<file path="src/rtl/clock_lock_manager_if.sv">
// clock_lock_manager_if: PLL lock input, counter clear and reset/status outputs of the lock manager
interface clock_lock_manager_if #(
  parameter int NUM_RST_p    = 3,
  parameter int LOSS_CNT_W_p = 8
);
  logic                    pll_locked_i;
  logic                    clear_count_i;
  logic                    clk_pix_locked_o;
  logic [NUM_RST_p-1:0]    rst_o;
  logic                    ready_o;
  logic [LOSS_CNT_W_p-1:0] lock_loss_count_o;
  logic [1:0]              state_o;
  modport master (
    output pll_locked_i, clear_count_i,
    input  clk_pix_locked_o, rst_o, ready_o, lock_loss_count_o, state_o
  );
  modport slave (
    input  pll_locked_i, clear_count_i,
    output clk_pix_locked_o, rst_o, ready_o, lock_loss_count_o, state_o
  );
endinterface

</file>
<file path="src/rtl/clock_lock_manager.sv">
// clock_lock_manager: qualifies PLL lock, sequences staggered domain resets, counts lock losses
module clock_lock_manager #(
  parameter int SYNC_STAGES_p   = 2,
  parameter int GLITCH_FILTER_p = 4,
  parameter int HOLD_CYCLES_p   = 1024,
  parameter int NUM_RST_p       = 3,
  parameter int STAGGER_p       = 16,
  parameter int LOSS_CNT_W_p    = 8
) (
  input logic                 clk_pix_i,
  input logic                 reset_i,
  clock_lock_manager_if.slave bus
);
  localparam logic [1:0] WAIT    = 2'd0;
  localparam logic [1:0] HOLD    = 2'd1;
  localparam logic [1:0] RELEASE = 2'd2;
  localparam logic [1:0] RUN     = 2'd3;
  // one shared counter serves the filter, hold and stagger phases, so size it for the largest
  localparam int M1    = GLITCH_FILTER_p > HOLD_CYCLES_p ? GLITCH_FILTER_p : HOLD_CYCLES_p;
  localparam int MAX_C = M1 > STAGGER_p ? M1 : STAGGER_p;
  localparam int CNT_W = $clog2(MAX_C + 1);
  localparam logic [CNT_W-1:0] FILT_END = CNT_W'(GLITCH_FILTER_p - 1);
  localparam logic [CNT_W-1:0] HOLD_END = CNT_W'(HOLD_CYCLES_p - 1);
  localparam logic [CNT_W-1:0] STAG_END = CNT_W'(STAGGER_p - 1);
  logic [SYNC_STAGES_p-1:0] sync_q;
  logic [1:0]               state_q, state_d;
  logic [CNT_W-1:0]         cnt_q, cnt_d;
  logic [NUM_RST_p-1:0]     rst_q, rst_d, shifted;
  logic [LOSS_CNT_W_p-1:0]  loss_q, loss_d;
  logic                     lock, inc;
  assign lock    = sync_q[SYNC_STAGES_p-1];
  // resets are held as a contiguous run of ones at the top; shifting left releases the next lowest bit
  assign shifted = rst_q << 1;
  assign inc     = !lock && state_q == RUN;
  // lock synchroniser for the asynchronous PLL LOCK
  always_ff @(posedge clk_pix_i or posedge reset_i)
    if (reset_i) sync_q <= '0;
    else sync_q <= {sync_q[SYNC_STAGES_p-2:0], bus.pll_locked_i};
  // next-state logic: any lock drop outside WAIT returns to WAIT with all resets asserted
  always_comb begin
    state_d = state_q;
    cnt_d   = cnt_q;
    rst_d   = rst_q;
    if (!lock) begin
      state_d = WAIT;
      cnt_d   = '0;
      rst_d   = '1;
    end else begin
      case (state_q)
        WAIT: begin
          state_d = cnt_q == FILT_END ? HOLD : WAIT;
          cnt_d   = cnt_q == FILT_END ? '0 : cnt_q + CNT_W'(1);
        end
        HOLD: begin
          state_d = cnt_q != HOLD_END ? HOLD : shifted == '0 ? RUN : RELEASE;
          cnt_d   = cnt_q == HOLD_END ? '0 : cnt_q + CNT_W'(1);
          rst_d   = cnt_q == HOLD_END ? shifted : rst_q;
        end
        RELEASE: begin
          state_d = cnt_q == STAG_END && shifted == '0 ? RUN : RELEASE;
          cnt_d   = cnt_q == STAG_END ? '0 : cnt_q + CNT_W'(1);
          rst_d   = cnt_q == STAG_END ? shifted : rst_q;
        end
        default: ;
      endcase
    end
  end
  // saturating lock-loss counter; a clear coincident with a loss leaves one
  always_comb begin
    loss_d = bus.clear_count_i ? LOSS_CNT_W_p'(inc) :
             inc && loss_q != '1 ? loss_q + LOSS_CNT_W_p'(1) : loss_q;
  end
  // FSM, counter and reset-output registers
  always_ff @(posedge clk_pix_i or posedge reset_i)
    if (reset_i) begin
      state_q <= WAIT;
      cnt_q   <= '0;
      rst_q   <= '1;
      loss_q  <= '0;
    end else begin
      state_q <= state_d;
      cnt_q   <= cnt_d;
      rst_q   <= rst_d;
      loss_q  <= loss_d;
    end
  assign bus.clk_pix_locked_o  = lock;
  assign bus.rst_o             = rst_q;
  assign bus.ready_o           = ~|rst_q;
  assign bus.lock_loss_count_o = loss_q;
  assign bus.state_o           = state_q;
endmodule

</file>
<file path="src/flat_wrapper.sv">
// flat-port wrapper written by rule: the top's interface ports become plain ports
module clock_lock_manager_flat 
#(
  parameter int SYNC_STAGES_p   = 2,
  parameter int GLITCH_FILTER_p = 4,
  parameter int HOLD_CYCLES_p   = 1024,
  parameter int NUM_RST_p       = 3,
  parameter int STAGGER_p       = 16,
  parameter int LOSS_CNT_W_p    = 8
)
  (clk_pix_i, reset_i, bus_pll_locked_i, bus_clear_count_i, bus_clk_pix_locked_o, bus_rst_o, bus_ready_o, bus_lock_loss_count_o, bus_state_o);
  clock_lock_manager_if #(.NUM_RST_p(NUM_RST_p), .LOSS_CNT_W_p(LOSS_CNT_W_p)) bus_i ();
  input logic clk_pix_i;
  input logic reset_i;
  input wire logic [$bits(bus_i.pll_locked_i)-1:0] bus_pll_locked_i;
  input wire logic [$bits(bus_i.clear_count_i)-1:0] bus_clear_count_i;
  output wire logic [$bits(bus_i.clk_pix_locked_o)-1:0] bus_clk_pix_locked_o;
  output wire logic [$bits(bus_i.rst_o)-1:0] bus_rst_o;
  output wire logic [$bits(bus_i.ready_o)-1:0] bus_ready_o;
  output wire logic [$bits(bus_i.lock_loss_count_o)-1:0] bus_lock_loss_count_o;
  output wire logic [$bits(bus_i.state_o)-1:0] bus_state_o;
  assign bus_i.pll_locked_i = bus_pll_locked_i;
  assign bus_i.clear_count_i = bus_clear_count_i;
  assign bus_clk_pix_locked_o = bus_i.clk_pix_locked_o;
  assign bus_rst_o = bus_i.rst_o;
  assign bus_ready_o = bus_i.ready_o;
  assign bus_lock_loss_count_o = bus_i.lock_loss_count_o;
  assign bus_state_o = bus_i.state_o;
  clock_lock_manager #(.SYNC_STAGES_p(SYNC_STAGES_p), .GLITCH_FILTER_p(GLITCH_FILTER_p), .HOLD_CYCLES_p(HOLD_CYCLES_p), .NUM_RST_p(NUM_RST_p), .STAGGER_p(STAGGER_p), .LOSS_CNT_W_p(LOSS_CNT_W_p)) u_core (.clk_pix_i(clk_pix_i), .reset_i(reset_i), .bus(bus_i));
endmodule
</file>
<file path="config.mk">
export PLATFORM = ihp-sg13g2
export DESIGN_NAME = clock_lock_manager_flat
export DESIGN_NICKNAME = d
export VERILOG_FILES = /design/src/rtl/clock_lock_manager_if.sv /design/src/rtl/clock_lock_manager.sv /design/src/flat_wrapper.sv
export SDC_FILE = /design/constraint.sdc
export NUM_CORES = 1
export LEC_CHECK = 0
export ABC_AREA = 0
export BUFFER_PORTS_ARGS = -buffer_cell sg13g2_buf_2
export CORE_MARGIN = 18
export CORE_UTILIZATION = 45
export DETAILED_ROUTE_END_ITERATION = 6
export PLACE_DENSITY = 0.63
export SKIP_LAST_GASP = 1
export SLEW_MARGIN = 20
export SYNTH_ARGS = -nofsm -noshare
export SYNTH_HDL_FRONTEND = slang
export SYNTH_SLANG_ARGS = --single-unit
</file>
<file path="constraint.sdc">
create_clock -name clk_pix_i -period 1.2 [get_ports clk_pix_i]
set_input_delay 0.18 -clock clk_pix_i [delete_from_list [all_inputs] [get_ports clk_pix_i]]
set_output_delay 0.18 -clock clk_pix_i [all_outputs]
set_load 0.01 [all_outputs]
</file>
### Word-level counts from Yosys, hierarchy flattened

Index checks and enable logic that the tools add are counted.
W data, S select, Z words.

* add/subtract/negate cells: 2
* eq/ne operators: 12
* multiplexer cells: 17
* reductions and logical operators: 10

Operator list (number)
* $mux W11: 4
* $pmux W11 S3: 1
* $mux W8: 2
* $add A11 B1 Y11 const B: 1
* $eq A11 B10 Y1 const B: 1
* $eq A11 B2 Y1 const B: 1
* $eq A11 B4 Y1 const B: 1
* $ne A11 B10 Y1 const B: 1
* $mux W3: 3
* $ne A3 B3 Y1 const B: 3
* $add A8 B1 Y8 const B: 1
* $ne A8 B8 Y1 const B: 1
* $pmux W2 S3: 1
* $pmux W3 S2: 1
* $eq A2 B2 Y1 const B: 2
* $mux W2: 2
* $ne A4 B4 Y1 const B: 1
* $logic_and A1 B1 Y1: 3
* $logic_not A3 Y1: 1
* $mux W1: 3
* $reduce_and A3 Y1: 1
* $reduce_or A3 Y1: 1
* $eq A2 B1 Y1 const B: 1
* $logic_not A1 Y1: 2
* 2 further kinds: 2

* register bits: 26
* bits of input ports: 4
* output and inout bits: 15
* logic and storage cells: 46

### Logic depth before layout (Yosys ltp)

* depth after elaboration: 5
* gate-level depth with buffers: 6
* depth with buffers taken out: 4

### Least setup slack after synthesis

No wires, ideal clock.

* path type: reg2reg
* start point: register u_core.cnt_q[3]
* end point: register u_core.cnt_q[9]
* setup time: 0.126 ns
* arrival time: 0.863 ns
* required time: 1.074 ns
* path slack: 0.211 ns
* cell stages (with the launch flop): 6
* path buffers: 1
* clock period less this slack: 0.989 ns
* cells stage by stage: dfrbpq_1 > nand4_1 > buf_4 > or4_1 > or3_1 > a21oi_1

* longest elaborated chain between the ends: 4
* elaborated cells between the ends (all ways): 9
* classes of those cells: 1 x add/sub; 3 x eq/ne; 5 x mux

Ends and longest elaborated chain
* start: declaration: RTL line clock_lock_manager.sv:27 `logic [CNT_W-1:0] cnt_q, cnt_d;`
* start signal: assignment: RTL line clock_lock_manager.sv:82 `cnt_q <= cnt_d;`
* $add A11 B1 Y11 (tied with other cells): RTL line clock_lock_manager.sv:52, clock_lock_manager.sv:56, clock_lock_manager.sv:61
* $mux W11, on equally long branches: RTL line clock_lock_manager.sv:61, clock_lock_manager.sv:52, clock_lock_manager.sv:56
* $pmux W11 S3 (*): RTL line clock_lock_manager.sv:49 `case (state_q)`
* $mux W11 (*): RTL line clock_lock_manager.sv:44 `if (!lock) begin`

Every way passes the cells marked *; elsewhere a longest branch is shown, timed or not.
A chain may end at the register's enable or synchronous reset.

### Worst setup path after layout

* start point: register u_core.cnt_q[0]
* end point: register u_core.cnt_q[9]

Same word-level chain as after synthesis.

==> flow_summary.json <==
{
  "grt-ovfl-total": 0,
  "pin_count": 19,
  "num_vias": 1155,
  "synth_flop_cell": "dfrbpq_1",
  "max-cap-violations": 0,
  "endpoint": "u_core.cnt_q[9]",
  "setup_ws_ns": 0.1024,
  "period_minus_slack_ns": 1.098,
  "die_h_um": 110.7,
  "place_ws_ns": 0.06970,
  "top_layer_used": "Metal4",
  "clock-sinks": 26,
  "synth_cell_types": 31,
  "worst_pin_slew_ns": 0.2694,
  "syn_to_final_growth_pct": 10.91,
  "dr.first_iter.drc_count": 55,
  "clk_pin_slew_worst_paths_ns": 0.05,
  "setup_viol": 0,
  "regToRegSetupSlack_ns": 0.10,
  "final_area_um2": 2785,
  "finalSetupTns_ns": 0,
  "syn-num-nets": 153,
  "routed_wl_mm": 4.173,
  "utilization_pct": 52.12,
  "drc": 0,
  "slew_violations": 0,
  "first_global_vias": 1138,
  "crit_start": "u_core.cnt_q[0]",
  "grt_max_degree": 9,
  "start_kind": "flop",
  "n_antenna_cell": 0,
  "root_buffer": "buf_4",
  "fp.dieArea_um2": 12250,
  "wl_per_cell_um": 22.80,
  "dpl-instance-area_um2": 2694,
  "dp_hpwl_mm": 3.267,
  "finalHoldViolCount": 0,
  "first_pass_iters": 4,
  "hp-class": "input port to flop",
  "p_clk_share_pct": 22.0,
  "ys_ff_latch": 26,
  "status": "finished clean",
  "clockBufferDepth": 2,
  "p_leak_uw": 0.1689,
  "grt_usage_pct": 4.934,
  "fin_crit_sh_pct": 91.46,
  "postSynthCellCount": 149,
  "cts_tree": "done",
  "synth_top_area_share_pct": 50.72,
  "cts_buffers": 5,
  "final_cell_mix": "dfrbpq_1 (26), buf_2 (20), nor2_1 (17)",
  "syn_area_um2": 2511,
  "ff2ff_path_depth": 5,
  "core_area_um2": 5343,
  "h-tree-depth": 2,
  "syn_area_per_cell_um2": 16.85,
  "tapCellCount": 0,
  "power.density_nw_per_um2": 566.2,
  "cts_resized": 0,
  "yosys.area.top_type": "dfrbpq_1",
  "endpoint_kind": "flop",
  "ant_nets": 0,
  "fin_nets": 187,
  "path_max_fanout": 5,
  "place_congestion": 0.4727,
  "antenna_found_initial": 0,
  "crit_type": "flop to flop",
  "vias_per_cell": 6.311,
  "drive_above_1_share_pct": 16.39,
  "worstSkewPairLatency_ns": 0.19,
  "worstPathArrival_ns": 1.16,
  "die_w_um": 110.7,
  "path_cells": "nand4_1 > buf_1 > or4_1 > or3_1 > a21oi_1",
  "p_int_uw": 1353,
  "yosys_warnings": 1,
  "ys_seq_area_share_pct": 50.72,
  "synth.area.top_cells": "dfrbpq_1 (51%), nor2_1 (4.9%), a21oi_1 (3.6%)",
  "grt_pass1_wl_mm": 6.832,
  "fin_worst_skew_ns": 0.005892,
  "max_freq_mhz": 911.1,
  "wl_metal3_mm": 1.751,
  "required_ns": 1.26,
  "drv_fanout": 0,
  "grt_setup_unrepaired": "false",
  "holdBufCountCts": 0,
  "r2r-end": "u_core.cnt_q[9]",
  "p_switching_uw": 224.0,
  "wl_metal4_um": 119,
  "max_slew_margin_pct": 89.26,
  "reg2reg_from": "u_core.cnt_q[0]",
  "wl_metal2_mm": 2.302,
  "port_buffers": 18,
  "max_stage_delay_ns": 0.24,
  "p_comb_share_pct": 3.0,
  "irDropWorstVdd_uv": 4699,
  "fp-row-count": 19,
  "mostFrequentLayoutCell": "dfrbpq_1",
  "crit_path_top_delay_cell": "or4_1",
  "initial_core_util_pct": 46.99,
  "power.share.switching_pct": 14.20,
  "pwr-share-seq_pct": 75.1
}
==> cell families (layout without fill, tap and decap cells) <==
kind of cell    after synthesis  in the layout  share of synthesized area [%]
buf+inv                      16             50                          5.491
simple gates                 77             77                          30.06
flops                        26             26                          50.72
xor+xnor                      8              8                          4.624
compound gates               20             20                          7.658
mux                           2              2                          1.445
==> metrics by stage <==
step           hold slack [ns]  std cells  total power [uW]
3_5_place_dp            0.1879        175              1248
2_1_floorplan           0.1836        149              1229
5_1_grt                0.05638        183              1629
3_3_place_gp            0.1863        175              1246
4_1_cts                0.06646        182              1590
6_report               0.07166        183              1577
==> sequential cells by signal, indices dropped and copies added (netlist names) <==
register and count:
u_core.cnt_q 11, u_core.bus.lock_loss_count_o 8, u_core.bus.rst_o 3, u_core.bus.state_o 2, u_core.sync_q 2
==> how the worst min path moves through the flow <==
stage | slack, ns | cells past startpoint | start | to
finish | 0.07 | 1 | bus_pll_locked_i | u_core.sync_q[0]
global route | 0.06 | 1 | bus_pll_locked_i | u_core.sync_q[0]
CTS | 0.07 | 1 | bus_pll_locked_i | u_core.sync_q[0]
detailed placement | 0.19 | 0 | u_core.sync_q[0] | u_core.sync_q[1]
global placement | 0.19 | 0 | u_core.sync_q[0] | u_core.sync_q[1]
floorplan | 0.18 | 0 | u_core.sync_q[0] | u_core.sync_q[1]
==> layer usage <==
metal,GRT usage [%],vias to the layer above
Metal3,7.277,31
Metal2,13.24,514
Metal1,-,610
Metal5,0,-
Metal4,0,0
==> power by group through the flow <==
stage | clock [uW] | combinational, uW | sequential, uW
5_1_grt | 394 | 53.2 | 1180
6_report | 346 | 46.9 | 1180
2_1_floorplan | 0 | 29.7 | 1200
3_3_place_gp | 0 | 46.8 | 1200
3_5_place_dp | 0 | 47.6 | 1200
4_1_cts | 359 | 47.8 | 1180
==> synth_stat cells (2+ instances only) <==
| master | n |
|---|---|
| dfrbpq_1 | 26 |
| nor2_1 | 17 |
| inv_1 | 11 |
| a21oi_1 | 10 |
| nand2_1 | 10 |
| nand3_1 | 9 |
| nor3_1 | 8 |
| o21ai_1 | 7 |
| nor4_1 | 6 |
| nand2b_1 | 4 |
| or3_1 | 4 |
| or4_1 | 4 |
| xnor2_1 | 4 |
| xor2_1 | 4 |
| nand4_1 | 3 |
| nor4_2 | 3 |
| buf_8 | 2 |
| mux2_1 | 2 |
| nor2b_1 | 2 |
| or2_1 | 2 |
==> cell type report <==
| class | count | area [um^2] |
|---|---|---|
| Inverter | 11 | 59.88 |
| Multi-Input combinational cell | 107 | 1100 |
| Timing Repair Buffer | 32 | 268.5 |
| Sequential cell | 26 | 1274 |
| Fill cell | 310 | 2558 |
| Clock inverter | 2 | 10.89 |
| Clock buffer | 5 | 72.58 |
==> what timing repair did <==
| action | CTS | global route |
|---|---|---|
| hold endpoints to repair | 0 | 0 |
| setup endpoints to repair | 0 | 6 |
| setup buffers | 0 | 1 |
==> critical path, delay by kind of cell, from the launching register on <==
family | cells | cell delay [ns]
and+or+nand+nor | 3 | 0.54
DFF | 1 | 0.23
AOI/OAI and AO/OA | 1 | 0.09
buffers and inverters | 1 | 0.11
(Power assumes the default switching activity.)
